`src/rtl/control_unit.sv`:
```
// Multicycle CPU control FSM: decodes opcode/funct and ALU flags into datapath
// write enables and mux selects. Moore outputs, except the branch PCWrite which follows zero.
module control_unit #(
   parameter int SP_INIT = 227
) (
   input  logic       clock,
   input  logic       reset,
   input  logic [5:0] opcode,
   input  logic [5:0] funct,
   input  logic       zero,
   input  logic       overflow,
   output logic       PCWrite,
   output logic       MemWrite,
   output logic       IRWrite,
   output logic       RegWrite,
   output logic       AWrite,
   output logic       BWrite,
   output logic       ALUOutWrite,
   output logic       MDRWrite,
   output logic       IorD,
   output logic       ALUSrcA,
   output logic [1:0] ALUSrcB,
   output logic [2:0] ALUOp,
   output logic [1:0] RegDst,
   output logic [1:0] DataSrc,
   output logic [1:0] PCSource,
   output logic       halted,
   output logic [4:0] state
);

   typedef enum logic [4:0] {
      S_RESET      = 5'd0,
      S_FETCH      = 5'd1,
      S_FETCH_WAIT = 5'd2,
      S_DECODE     = 5'd3,
      S_R_EXEC     = 5'd4,
      S_R_WB       = 5'd5,
      S_ADDI_EXEC  = 5'd6,
      S_ADDI_WB    = 5'd7,
      S_MEM_ADDR   = 5'd8,
      S_LW_READ    = 5'd9,
      S_LW_WAIT    = 5'd10,
      S_LW_WB      = 5'd11,
      S_SW_WRITE   = 5'd12,
      S_BRANCH     = 5'd13,
      S_JUMP       = 5'd14,
      S_HALT       = 5'd15
   } state_e;

   localparam logic [5:0] OP_RTYPE = 6'h00;
   localparam logic [5:0] OP_J     = 6'h02;
   localparam logic [5:0] OP_BEQ   = 6'h04;
   localparam logic [5:0] OP_BNE   = 6'h05;
   localparam logic [5:0] OP_ADDI  = 6'h08;
   localparam logic [5:0] OP_LW    = 6'h23;
   localparam logic [5:0] OP_SW    = 6'h2B;

   localparam logic [5:0] FN_ADD   = 6'h20;
   localparam logic [5:0] FN_SUB   = 6'h22;
   localparam logic [5:0] FN_AND   = 6'h24;
   localparam logic [5:0] FN_BREAK = 6'h0D;

   localparam logic [2:0] ALU_ADD  = 3'b001;
   localparam logic [2:0] ALU_SUB  = 3'b010;
   localparam logic [2:0] ALU_AND  = 3'b011;

   // The stack-pointer value itself lives in the datapath; only its range is checked here.
   if (SP_INIT < 0) begin : g_sp_init_check
      $error("SP_INIT must be non-negative");
   end

   state_e state_q, state_d;

   logic r_arith;
   assign r_arith = (funct == FN_ADD) || (funct == FN_SUB);

   always_ff @(posedge clock) begin
      if (reset) begin
         state_q <= S_RESET;
      end else begin
         state_q <= state_d;
      end
   end

   always_comb begin
      state_d = state_q;
      case (state_q)
         S_RESET:      state_d = S_FETCH;
         S_FETCH:      state_d = S_FETCH_WAIT;
         S_FETCH_WAIT: state_d = S_DECODE;
         S_DECODE: begin
            case (opcode)
               OP_RTYPE: begin
                  if (funct == FN_ADD || funct == FN_SUB || funct == FN_AND) begin
                     state_d = S_R_EXEC;
                  end else begin
                     state_d = S_HALT;
                  end
               end
               OP_ADDI:       state_d = S_ADDI_EXEC;
               OP_LW, OP_SW:  state_d = S_MEM_ADDR;
               OP_BEQ, OP_BNE: state_d = S_BRANCH;
               OP_J:          state_d = S_JUMP;
               default:       state_d = S_HALT;
            endcase
         end
         S_R_EXEC:     state_d = (overflow && r_arith) ? S_HALT : S_R_WB;
         S_R_WB:       state_d = S_FETCH;
         S_ADDI_EXEC:  state_d = overflow ? S_HALT : S_ADDI_WB;
         S_ADDI_WB:    state_d = S_FETCH;
         S_MEM_ADDR:   state_d = (opcode == OP_SW) ? S_SW_WRITE : S_LW_READ;
         S_LW_READ:    state_d = S_LW_WAIT;
         S_LW_WAIT:    state_d = S_LW_WB;
         S_LW_WB:      state_d = S_FETCH;
         S_SW_WRITE:   state_d = S_FETCH;
         S_BRANCH:     state_d = S_FETCH;
         S_JUMP:       state_d = S_FETCH;
         S_HALT:       state_d = S_HALT;
         default:      state_d = S_HALT;
      endcase
   end

   always_comb begin
      PCWrite     = 1'b0;
      MemWrite    = 1'b0;
      IRWrite     = 1'b0;
      RegWrite    = 1'b0;
      AWrite      = 1'b0;
      BWrite      = 1'b0;
      ALUOutWrite = 1'b0;
      MDRWrite    = 1'b0;
      IorD        = 1'b0;
      ALUSrcA     = 1'b0;
      ALUSrcB     = 2'b00;
      ALUOp       = 3'b000;
      RegDst      = 2'b00;
      DataSrc     = 2'b00;
      PCSource    = 2'b00;
      halted      = 1'b0;
      case (state_q)
         S_RESET: begin
            RegWrite = 1'b1;
            RegDst   = 2'b10;
            DataSrc  = 2'b10;
         end
         S_FETCH: begin
            IorD = 1'b0;
         end
         S_FETCH_WAIT: begin
            IRWrite  = 1'b1;
            PCWrite  = 1'b1;
            ALUSrcB  = 2'b01;
            ALUOp    = ALU_ADD;
            PCSource = 2'b00;
         end
         S_DECODE: begin
            AWrite      = 1'b1;
            BWrite      = 1'b1;
            ALUOutWrite = 1'b1;
            ALUSrcB     = 2'b11;
            ALUOp       = ALU_ADD;
         end
         S_R_EXEC: begin
            ALUSrcA     = 1'b1;
            ALUSrcB     = 2'b00;
            ALUOutWrite = 1'b1;
            case (funct)
               FN_ADD:  ALUOp = ALU_ADD;
               FN_SUB:  ALUOp = ALU_SUB;
               FN_AND:  ALUOp = ALU_AND;
               default: ALUOp = 3'b000;
            endcase
         end
         S_R_WB: begin
            RegWrite = 1'b1;
            RegDst   = 2'b01;
            DataSrc  = 2'b00;
         end
         S_ADDI_EXEC, S_MEM_ADDR: begin
            ALUSrcA     = 1'b1;
            ALUSrcB     = 2'b10;
            ALUOp       = ALU_ADD;
            ALUOutWrite = 1'b1;
         end
         S_ADDI_WB: begin
            RegWrite = 1'b1;
            RegDst   = 2'b00;
            DataSrc  = 2'b00;
         end
         S_LW_READ: begin
            IorD = 1'b1;
         end
         S_LW_WAIT: begin
            IorD     = 1'b1;
            MDRWrite = 1'b1;
         end
         S_LW_WB: begin
            RegWrite = 1'b1;
            RegDst   = 2'b00;
            DataSrc  = 2'b01;
         end
         S_SW_WRITE: begin
            IorD     = 1'b1;
            MemWrite = 1'b1;
         end
         S_BRANCH: begin
            ALUSrcA  = 1'b1;
            ALUSrcB  = 2'b00;
            ALUOp    = ALU_SUB;
            PCSource = 2'b01;
            // zero comes from the compare running this very cycle
            PCWrite  = ((opcode == OP_BEQ) && zero) || ((opcode == OP_BNE) && !zero);
         end
         S_JUMP: begin
            PCWrite  = 1'b1;
            PCSource = 2'b10;
         end
         S_HALT: begin
            halted = 1'b1;
         end
         default: begin
            halted = 1'b1;
         end
      endcase
   end

   assign state = state_q;

endmodule

```
`config.mk`:
```
export PLATFORM = asap7
export DESIGN_NAME = control_unit
export DESIGN_NICKNAME = d
export VERILOG_FILES = /design/src/rtl/control_unit.sv
export SDC_FILE = /design/constraint.sdc
export NUM_CORES = 1
export LEC_CHECK = 0
export ABC_AREA = 0
export BUFFER_PORTS_ARGS = -buffer_cell BUFx4_ASAP7_75t_R
export CORE_MARGIN = 1.5
export CORE_UTILIZATION = 43
export CORNER = BC
export CTS_CLUSTER_SIZE = 25
export DETAILED_ROUTE_END_ITERATION = 8
export GPL_ROUTABILITY_DRIVEN = 0
export PLACE_DENSITY = 0.78
export SETUP_SLACK_MARGIN = 2.0
export SYNTH_ARGS = -nofsm -noshare
export SYNTH_HDL_FRONTEND = slang
export SYNTH_SLANG_ARGS = --single-unit
```
`constraint.sdc`:
```
# times in ps, capacitances in fF
create_clock -name clock -period 160 [get_ports clock]
set_input_delay 8 -clock clock [delete_from_list [all_inputs] [get_ports clock]]
set_output_delay 8 -clock clock [all_outputs]
set_load 1 [all_outputs]
```
==> results of run 1 <==
[worst min-delay path: cells and delay by family]
| kind | cells | cell delay (ps) |
|---|---|---|
| buf+inv | 2 | 29 |
| compound gates | 1 | 7 |
[cell usage in the layout, fill, tap and decap left out, types with 5 or more instances in the layout]
master / synthesis / final
BUFx4: 0 / 30
BUFx3: 1 / 15
AND3x1: 14 / 14
INVx1: 14 / 11
AO21x1: 10 / 10
BUFx6f: 2 / 9
BUFx4f: 0 / 7
OR3x1: 6 / 6
BUFx2: 10 / 6
NOR2x1: 6 / 5
AND4x1: 5 / 5
OA21x2: 5 / 5
[worst min path at each step]
stage                from                   to  cells after the start
floorplan           reset  state[0]$_SDFF_PP0_                      2
global placement    reset  state[3]$_SDFF_PP0_                      2
detailed placement  reset  state[3]$_SDFF_PP0_                      2
CTS                 reset  state[0]$_SDFF_PP0_                      3
global route        reset  state[3]$_SDFF_PP0_                      3
finish              reset  state[0]$_SDFF_PP0_                      3
[per-layer routing]
| metal | part of all wire [%] | routed length (µm) | vias to the layer above | global-route usage [%] |
|---|---|---|---|---|
| M7 | 0 | 0 | - | 0 |
| M6 | 0 | 0 | 0 | 0 |
| M5 | 2.9 | 10 | 0 | 2.09 |
| M4 | 12 | 40 | 13 | 2.36 |
| M3 | 47 | 162 | 86 | 12.0 |
| M2 | 38 | 130 | 643 | 12.5 |
| M1 | - | - | 517 | - |
[logic make-up after synthesis]
family	count (synthesis)	synth area share, %
and+or+nand+nor	54	43.2
buffers and inverters	30	16.9
other	1	0.372
xor gates and xnor gates	5	6.82
DFF	4	9.91
AOI/OAI and AO/OA	24	22.8
[power groups by stage]
stage               clock, mW  combinational (mW)  sequential [mW]
finish                 0.0398               0.324           0.0589
global route           0.0413               0.337           0.0595
global placement            0               0.276           0.0570
floorplan                   0               0.176           0.0547
CTS                    0.0405               0.307           0.0587
detailed placement          0               0.278           0.0572
[repair_timing]
item	CTS	global route
endpoints found under the hold margin	4	0
setup buffers	6	3
hold buffers	1	0
gates cloned	1	1
resized for setup	22	8
pin swaps	8	12
setup endpoints to repair	20	23
[per-stage QoR]
step | instances | setup WS [ps]
2_1_floorplan | 119 | 3.95
3_3_place_gp | 195 | 0.863
3_5_place_dp | 195 | -3.63
4_1_cts | 206 | -13.9
5_1_grt | 210 | -18.3
6_report | 210 | -15.0
[layout make-up]
class / instances / area [µm²]
fill: 144 / 5.92
sequential: 4 / 1.18
tap: 36 / 1.05
timing repair buffer: 65 / 6.98
clock buffer: 3 / 0.219
inverter: 17 / 0.948
multi-input combinational: 83 / 8.81
tie: 2 / 0.0875
==> impl_metrics.py, run 1 <==
metrics = {
    "critical_path": {
        "path_buf_inv": 2,
        "worstSetupStartpointType": "flip-flop",
        "startpoint": "state[0]$_SDFF_PP0_",
        "crit_end": "ALUOutWrite",
        "r2r-start": "state[2]$_SDFF_PP0_",
        "required_ps": 152,
        "reg2reg_depth": 7,
        "path_depth": 6,
        "max_stage_delay_ps": 40,
        "cp_max_fo": 5,
        "r2r_slack_ps": -14,
        "slowest_stage": "DFFHQNx1",
        "regToRegEndpoint": "state[3]$_SDFF_PP0_",
        "end_kind": "output pin",
        "crit_arrival_ps": 167,
        "path_class": "flip-flop to output pin",
        "cp_top_family": "flip-flops",
        "crit_chain": "BUFx6f > XOR2x2 > AND3x1 > OR2x2 > AO21x1 > BUFx4f",
    },
    "power": {
        "leakagePower_nw": 15.3,
        "seqPwrFrac_pct": 13.9,
        "finalPower_mw": 0.423,
        "power.share.clock_pct": 9.4,
        "switching_share_pct": 36.9,
        "comb_power_share_pct": 76.6,
        "pwr_density_cell_nw_per_um2": 21900,
        "p_int_mw": 0.267,
        "p_switching_mw": 0.156,
        "irDropWorstVdd_mv": 9.25,
    },
    "sta": {
        "setup_ws_ps": -15.0,
        "fin_crit_sh_pct": 109,
        "final.min_clock_period_ps": 175,
        "fin_skew_ps": 0.805,
        "hold_ws_ps": 8.67,
        "tns_ps": -158,
        "fmax_mhz": 5720,
        "drv_slew": 0,
        "slew_headroom_pct": 89.6,
        "rsz0062_at_grt": "yes",
        "hold_viol": 0,
        "setup_violations": 18,
        "worst_pin_slew_ps": 33.2,
    },
    "floorplanning": {
        "die_h_um": 8.23,
        "num_rows": 18,
        "die_w_um": 8.23,
        "dieArea_um2": 67.7,
        "initial_core_util_pct": 46.7,
        "io_pins": 43,
        "core_area_um2": 25.2,
    },
    "logic_synthesis": {
        "synth_area_per_cell_um2": 0.0997,
        "async_flop_share_pct": 0,
        "ys_ff_latch": 4,
        "ys_top_cells_by_area": "AND3x1 10%, DFFHQNx1 9.9%, AO21x1 7.4%",
        "ys_seq_area_share_pct": 9.91,
        "synth_top_area_share_pct": 10.4,
        "synthTopCellsByCount": "14 x AND3x1, 14 x INVx1, 10 x AO21x1, 10 x BUFx2",
        "synthCells": 118,
        "synth_warnings": 1,
        "synth.cell_area_um2": 11.8,
        "synth_ff_type": "DFFHQNx1",
        "ys_types": 29,
        "synth_largest_area_cell": "AND3x1",
    },
    "detailed_routing": {
        "drt_iter0_drc": 34,
        "avgRoutedWirePerCell_um": 1.64,
        "vias_per_cell": 6.00,
        "routed_wl_um": 344,
        "drc": 0,
        "postRouteAntennaNets": 0,
        "drt_pass1_iterations": 2,
        "vias": 1259,
    },
    "final_layout": {
        "utilization_pct": 76.5,
        "largest_reg_flops": 4,
        "diodes": 0,
        "fin_area_um2": 19.3,
        "layout.nets": 192,
        "area_growth_pct": 63.8,
        "drive_above_1_share_pct": 58.0,
    },
    "place": {
        "hpwl_um": 278,
        "place_area_um2": 17.1,
        "io_buffer_count": 40,
    },
    "clocking": {
        "clk_pin_slew_ps": 7,
        "clockBufferDepth": 2,
        "cts_made_buffers": 3,
        "cts_tree": "built",
        "numClockSinks": 4,
        "cts_root_buf": "BUFx2",
        "clk_latency_ps": 25,
        "htree_levels": 1,
    },
    "outcome": {
        "outcome": "complete, but fails checks",
        "violations": "negative setup slack",
    },
    "global_route": {
        "grt_max_degree": 13,
        "gr-total-overflow": 0,
        "track_usage_pct": 5.96,
        "grt_pass1_wl_um": 541,
        "grt_pass1_vias": 1171,
    },
    "flow_run": {
        "max_cap_viol_count": 0,
    },
    "worst_hold_path": {
        "hold_class": "input pin to flip-flop",
    },
}
Note: power is estimated with default switching activity, not from simulation.
==> run 2, diff against run 1 <==
Settings changed: CORE_MARGIN 1.5 to not set.
==> run 2 against run 1 <==
The run still ends with negative setup slack unresolved. Setup slack improved by 0.42 ps. Global-route usage rose by 2.2 points. Sequential cell count did not move. Sequential power fell by 2%. Clock power barely moved. Clock skew rose by 0.21 ps. Die area fell by 23%. Hold slack got worse by 0.16 ps. Critical path type unchanged. Critical endpoint unchanged.
==> impl_metrics.py, run 2 (synthesis gave the netlist of run 1 again) <==
metrics = {
    "outcome": {
        "outcome": "complete, but fails checks",
        "violations": "negative setup slack",
    },
    "floorplanning": {
        "die_h_um": 7.23,
        "die_w_um": 7.23,
        "io_pins": 43,
        "initial_core_util_pct": 44.2,
        "core_area_um2": 26.6,
        "num_rows": 19,
        "dieArea_um2": 52.3,
    },
    "critical_path": {
        "path_buf_inv": 3,
        "path_depth": 6,
        "end_kind": "output pin",
        "cp_max_fo": 6,
        "reg2reg_depth": 7,
        "crit_arrival_ps": 167,
        "slowest_stage": "DFFHQNx1",
        "r2r-start": "state[2]$_SDFF_PP0_",
        "worstSetupStartpointType": "flip-flop",
        "crit_chain": "INVx2 > BUFx3 > AND2x4 > OR2x2 > AO21x1 > BUFx4f",
        "cp_top_family": "flip-flops",
        "path_class": "flip-flop to output pin",
        "max_stage_delay_ps": 47,
        "required_ps": 152,
        "r2r_slack_ps": -11,
        "regToRegEndpoint": "state[3]$_SDFF_PP0_",
    },
    "global_route": {
        "grt_max_degree": 10,
        "grt_util_m4_pct": 2.68,
        "grt.m2_usage_pct": 13.1,
        "top_usage_layer": "M3",
        "gr-total-overflow": 0,
        "grt_pass1_wl_um": 548,
        "m3_usage_pct": 20.1,
        "grt_pass1_vias": 1329,
        "track_usage_pct": 8.13,
    },
    "final_layout": {
        "seq_area_um2": 1.18,
        "area_growth_pct": 67.0,
        "utilization_pct": 73.9,
        "fillers": 143,
        "drive_above_1_share_pct": 58.6,
        "layout.nets": 192,
        "largest_reg_flops": 4,
        "diodes": 0,
        "layout_commonest_cell": "BUFx4",
        "multi_input_area_um2": 9.16,
        "final_cell_mix": "29 x BUFx4, 13 x BUFx3, 12 x INVx1, 12 x AND3x1, 11 x BUFx6f",
    },
    "clocking": {
        "cts_root_buf": "BUFx2",
        "clk_pin_slew_ps": 7,
        "cts_tree": "built",
        "clk_latency_ps": 25,
        "cts_made_buffers": 3,
        "numClockSinks": 4,
        "htree_levels": 1,
        "clockBufferDepth": 2,
    },
    "sta": {
        "worst_pin_slew_ps": 33.4,
        "hold_viol": 0,
        "fin_crit_sh_pct": 109,
        "fin_skew_ps": 1.01,
        "slew_headroom_pct": 89.6,
        "setup_ws_ps": -14.5,
        "drv_slew": 0,
        "fmax_mhz": 5730,
        "setup_violations": 18,
        "final.min_clock_period_ps": 175,
        "rsz0062_at_grt": "yes",
    },
    "detailed_routing": {
        "drt_pass1_iterations": 3,
        "wl_m3_um": 187,
        "vias": 1268,
        "postRouteAntennaNets": 0,
        "drc": 0,
        "wl_m2_um": 103,
        "routed_wl_um": 340,
        "wl_m4_um": 31,
        "vias_per_cell": 5.98,
        "avgRoutedWirePerCell_um": 1.60,
        "drt_iter0_drc": 23,
    },
    "worst_hold_path": {
        "hold_start": "reset",
        "hold_end": "state[3]$_SDFF_PP0_",
        "holdPathStages": 3,
        "hold_class": "input pin to flip-flop",
    },
    "place": {
        "io_buffer_count": 40,
        "hpwl_um": 256,
    },
    "flow_run": {
        "max_cap_viol_count": 0,
    },
    "power": {
        "leakagePower_nw": 15.7,
        "finalPower_mw": 0.425,
        "irDropWorstVdd_mv": 9.11,
        "pwr_density_cell_nw_per_um2": 21600,
    },
}
## run 2: area by class of cell
cell class	count	share of cell area [%]
Timing Repair Buffer	65	35.5
Inverter	17	4.75
Tie cell	2	0.445
Sequential cell	4	6.01
Multi-Input combinational cell	83	46.6
Tap cell	38	5.64
Clock buffer	3	1.11
## run 2: power by group
| part | total (mW) | internal, mW | switching [mW] |
|---|---|---|---|
| Clock | 0.0399 | 0.0247 | 0.0153 |
| Sequential | 0.0579 | 0.0496 | 0.00831 |
| Combinational | 0.327 | 0.192 | 0.135 |
| Total | 0.425 | 0.267 | 0.158 |
## run 2: how the worst max path moves through the flow
stage / startpoint / to / slack, ps
after floorplan: state[3]$_SDFF_PP0_ / state[2]$_SDFF_PP0_ / 4
after global placement: state[2]$_SDFF_PP0_ / state[3]$_SDFF_PP0_ / 3
after detailed placement: state[2]$_SDFF_PP0_ / state[3]$_SDFF_PP0_ / 0.05
after CTS: state[2]$_SDFF_PP0_ / ALUOutWrite / -14
after global routing: state[2]$_SDFF_PP0_ / ALUOutWrite / -19
final: state[3]$_SDFF_PP0_ / ALUOutWrite / -15
## run 2: metal layers
metal	up-vias	part of all wire, %
M7	-	0
M2	660	30
M3	71	55
M6	0	0
M4	20	9.1
M5	0	4.7
M1	517	-
## run 2: what timing repair did
| item | CTS | global route |
|---|---|---|
| resized for setup | 23 | 10 |
| setup endpoints to repair | 19 | 24 |
| setup buffers | 8 | 1 |
| gates cloned | 2 | 0 |
| hold buffers | 1 | 0 |
| pin swaps | 11 | 4 |
| hold endpoints to repair | 4 | 0 |
## run 2: through the flow
step | area (µm²) | TNS [ps] | std cells | hold WS [ps] | setup slack (ps)
final | 19.7 | -136 | 212 | 8.51 | -14.5
after global routing | 19.7 | -224 | 212 | 8.58 | -19.0
after CTS | 19.0 | -119 | 211 | 8.67 | -13.9
after detailed placement | 17.2 | 0 | 197 | 24.2 | 0.0505
after global placement | 17.2 | 0 | 197 | 23.9 | 2.90
after floorplan | 11.8 | 0 | 119 | 21.3 | 3.95
## run 2: tightest hold or removal path: cells and delay by family
| kind | cells | cell delay, ps |
|---|---|---|
| buffers and inverters | 2 | 29 |
| AO/OA/AOI/OAI | 1 | 7 |
==> run 3, diff against run 2 <==
Settings changed: REMOVE_ABC_BUFFERS set to 1.
==> run 3 against run 2 <==
The flow still finishes with violations (negative setup slack). Cell count grew 2.4%. Fmax shrank 0.61%. Utilization up 2.4 points. Sequential cell count stayed put. Clock power shrank 2%. First-iteration DRC count shrank 30%. Combinational power rose by 9.8%. Critical endpoint unchanged. Largest power group unchanged. Highest routed layer unchanged.
==> impl_metrics.py, run 3 (synthesis gave the netlist of run 1 again) <==
metrics = {
    "outcome": {
        "outcome": "complete, but fails checks",
        "violations": "negative setup slack",
    },
    "detailed_routing": {
        "drc": 0,
        "drt_pass1_iterations": 2,
        "vias": 1296,
        "vias_per_cell": 5.97,
        "drt_iter0_drc": 16,
        "routed_wl_um": 350,
        "postRouteAntennaNets": 0,
        "avgRoutedWirePerCell_um": 1.61,
    },
    "floorplanning": {
        "dieArea_um2": 52.3,
        "initial_core_util_pct": 44.2,
        "die_w_um": 7.23,
        "num_rows": 19,
        "core_area_um2": 26.6,
        "io_pins": 43,
        "die_h_um": 7.23,
    },
    "sta": {
        "hold_viol": 0,
        "tns_ps": -128,
        "slew_headroom_pct": 90.0,
        "fin_crit_sh_pct": 110,
        "worst_pin_slew_ps": 32.1,
        "fin_skew_ps": 0.658,
        "drv_slew": 0,
        "rsz0062_at_grt": "yes",
        "final.min_clock_period_ps": 176,
        "fmax_mhz": 5690,
        "setup_violations": 16,
        "setup_ws_ps": -15.6,
    },
    "critical_path": {
        "r2r-start": "state[2]$_SDFF_PP0_",
        "required_ps": 152,
        "reg2reg_depth": 7,
        "crit_arrival_ps": 168,
        "end_kind": "output pin",
        "max_stage_delay_ps": 38,
        "path_class": "flip-flop to output pin",
        "crit_chain": "BUFx6f > XOR2x2 > AND3x1 > OR2x2 > AO21x1 > BUFx4f",
        "r2r_slack_ps": -12,
        "slowest_stage": "DFFHQNx1",
        "regToRegEndpoint": "state[3]$_SDFF_PP0_",
        "worstSetupStartpointType": "flip-flop",
        "cp_max_fo": 6,
    },
    "place": {
        "io_buffer_count": 40,
        "place_area_um2": 17.2,
        "hpwl_um": 248,
    },
    "power": {
        "leakagePower_nw": 16.7,
        "p_int_mw": 0.291,
        "pwr_density_cell_nw_per_um2": 22500,
        "seqPwrFrac_pct": 12.7,
        "power.share.clock_pct": 8.6,
        "p_switching_mw": 0.165,
        "comb_power_share_pct": 78.7,
        "irDropWorstVdd_mv": 9.70,
        "switching_share_pct": 36.2,
    },
    "final_layout": {
        "layout_commonest_cell": "BUFx4",
        "fin_area_um2": 20.3,
        "seq_area_um2": 1.18,
        "multi_input_area_um2": 8.92,
        "diodes": 0,
        "fillers": 136,
        "drive_above_1_share_pct": 59.8,
        "area_growth_pct": 72.5,
        "final_cell_mix": "26 x BUFx4, 18 x BUFx3, 16 x BUFx6f",
        "layout.nets": 197,
        "largest_reg_flops": 4,
    },
    "global_route": {
        "grt_pass1_wl_um": 544,
        "top_usage_layer": "M3",
        "gr-total-overflow": 0,
        "grt_max_degree": 13,
        "grt_util_m4_pct": 3.41,
        "m3_usage_pct": 18.1,
        "grt.m2_usage_pct": 14.2,
        "grt_pass1_vias": 1308,
        "track_usage_pct": 7.98,
    },
    "clocking": {
        "numClockSinks": 4,
        "cts_root_buf": "BUFx2",
        "cts_made_buffers": 3,
        "cts_tree": "built",
        "clockBufferDepth": 2,
        "clk_latency_ps": 25,
        "clk_pin_slew_ps": 7,
        "htree_levels": 1,
    },
    "worst_hold_path": {
        "hold_end": "state[0]$_SDFF_PP0_",
        "holdPathStages": 3,
        "hold_start": "reset",
        "hold_class": "input pin to flip-flop",
    },
    "flow_run": {
        "max_cap_viol_count": 0,
    },
}
## run 3: cell types whose count changed in the layout (fill, tap and decap cells not counted), moves of 2 or more
cell,before,now
BUFx6f,11,16
BUFx4,29,26
BUFx2,6,4
AND3x4,2,0
AND3x1,12,14
BUFx3,13,18
## run 3: cell type report
class	instances	area share, %
Sequential cell	4	5.82
Timing Repair Buffer	70	38.6
Tap cell	38	5.46
Multi-Input combinational cell	83	44.0
Tie cell	2	0.431
Inverter	17	4.67
Clock buffer	3	1.08
## run 3: how the worst max path moves through the flow
| stage | start | to | slack (ps) | depth (start not counted) |
|---|---|---|---|---|
| 2_1_floorplan | state[2]$_SDFF_PP0_ | state[3]$_SDFF_PP0_ | -34 | 5 |
| 3_3_place_gp | state[2]$_SDFF_PP0_ | state[3]$_SDFF_PP0_ | -0.8 | 6 |
| 3_5_place_dp | state[2]$_SDFF_PP0_ | state[3]$_SDFF_PP0_ | -3 | 6 |
| 4_1_cts | state[0]$_SDFF_PP0_ | ALUOutWrite | -11 | 6 |
| 5_1_grt | state[2]$_SDFF_PP0_ | ALUOutWrite | -18 | 6 |
| 6_report | state[2]$_SDFF_PP0_ | ALUOutWrite | -16 | 6 |
## run 3: critical path: cells and delay by family (launching register included)
family,cells,cell delay [ps]
AO/OA/AOI/OAI,1,13
AND/OR/NAND/NOR,2,32
XOR/XNOR,1,27
flip-flops,1,38
buffers and inverters,2,30
## run 3: power by group through the flow
stage          registers [mW]  logic, mW  clock network (mW)
2_1_floorplan          0.0764      0.133                   0
3_3_place_gp           0.0559      0.277                   0
3_5_place_dp           0.0561      0.279                   0
4_1_cts                0.0573      0.330              0.0394
5_1_grt                0.0583      0.369              0.0411
6_report               0.0578      0.359              0.0392
## run 3: metrics by stage
stage | total power [mW] | util [%] | hold WS [ps] | worst slack [ps] | cells
after detailed placement | 0.335 | 64.7 | 24.1 | -3.41 | 197
after global placement | 0.333 | 64.7 | 24.0 | -0.801 | 197
after floorplan | 0.210 | - | 3.04 | -33.9 | 106
after global routing | 0.469 | 76.3 | 8.99 | -17.8 | 217
final | 0.456 | 76.3 | 8.65 | -15.6 | 217
after CTS | 0.427 | 72.8 | 8.54 | -11.0 | 213
## run 3: timing repair
action	CTS	global route
setup buffers	12	4
endpoints found under the hold margin	4	0
setup endpoints to repair	19	24
resized for setup	27	17
hold buffers	1	0
pin swaps	11	6
## run 3: metal layers
layer	vias up	routed length, µm
M3	80	180
M2	667	111
M7	-	0
M1	527	-
M4	22	36
M5	0	22
M6	0	0
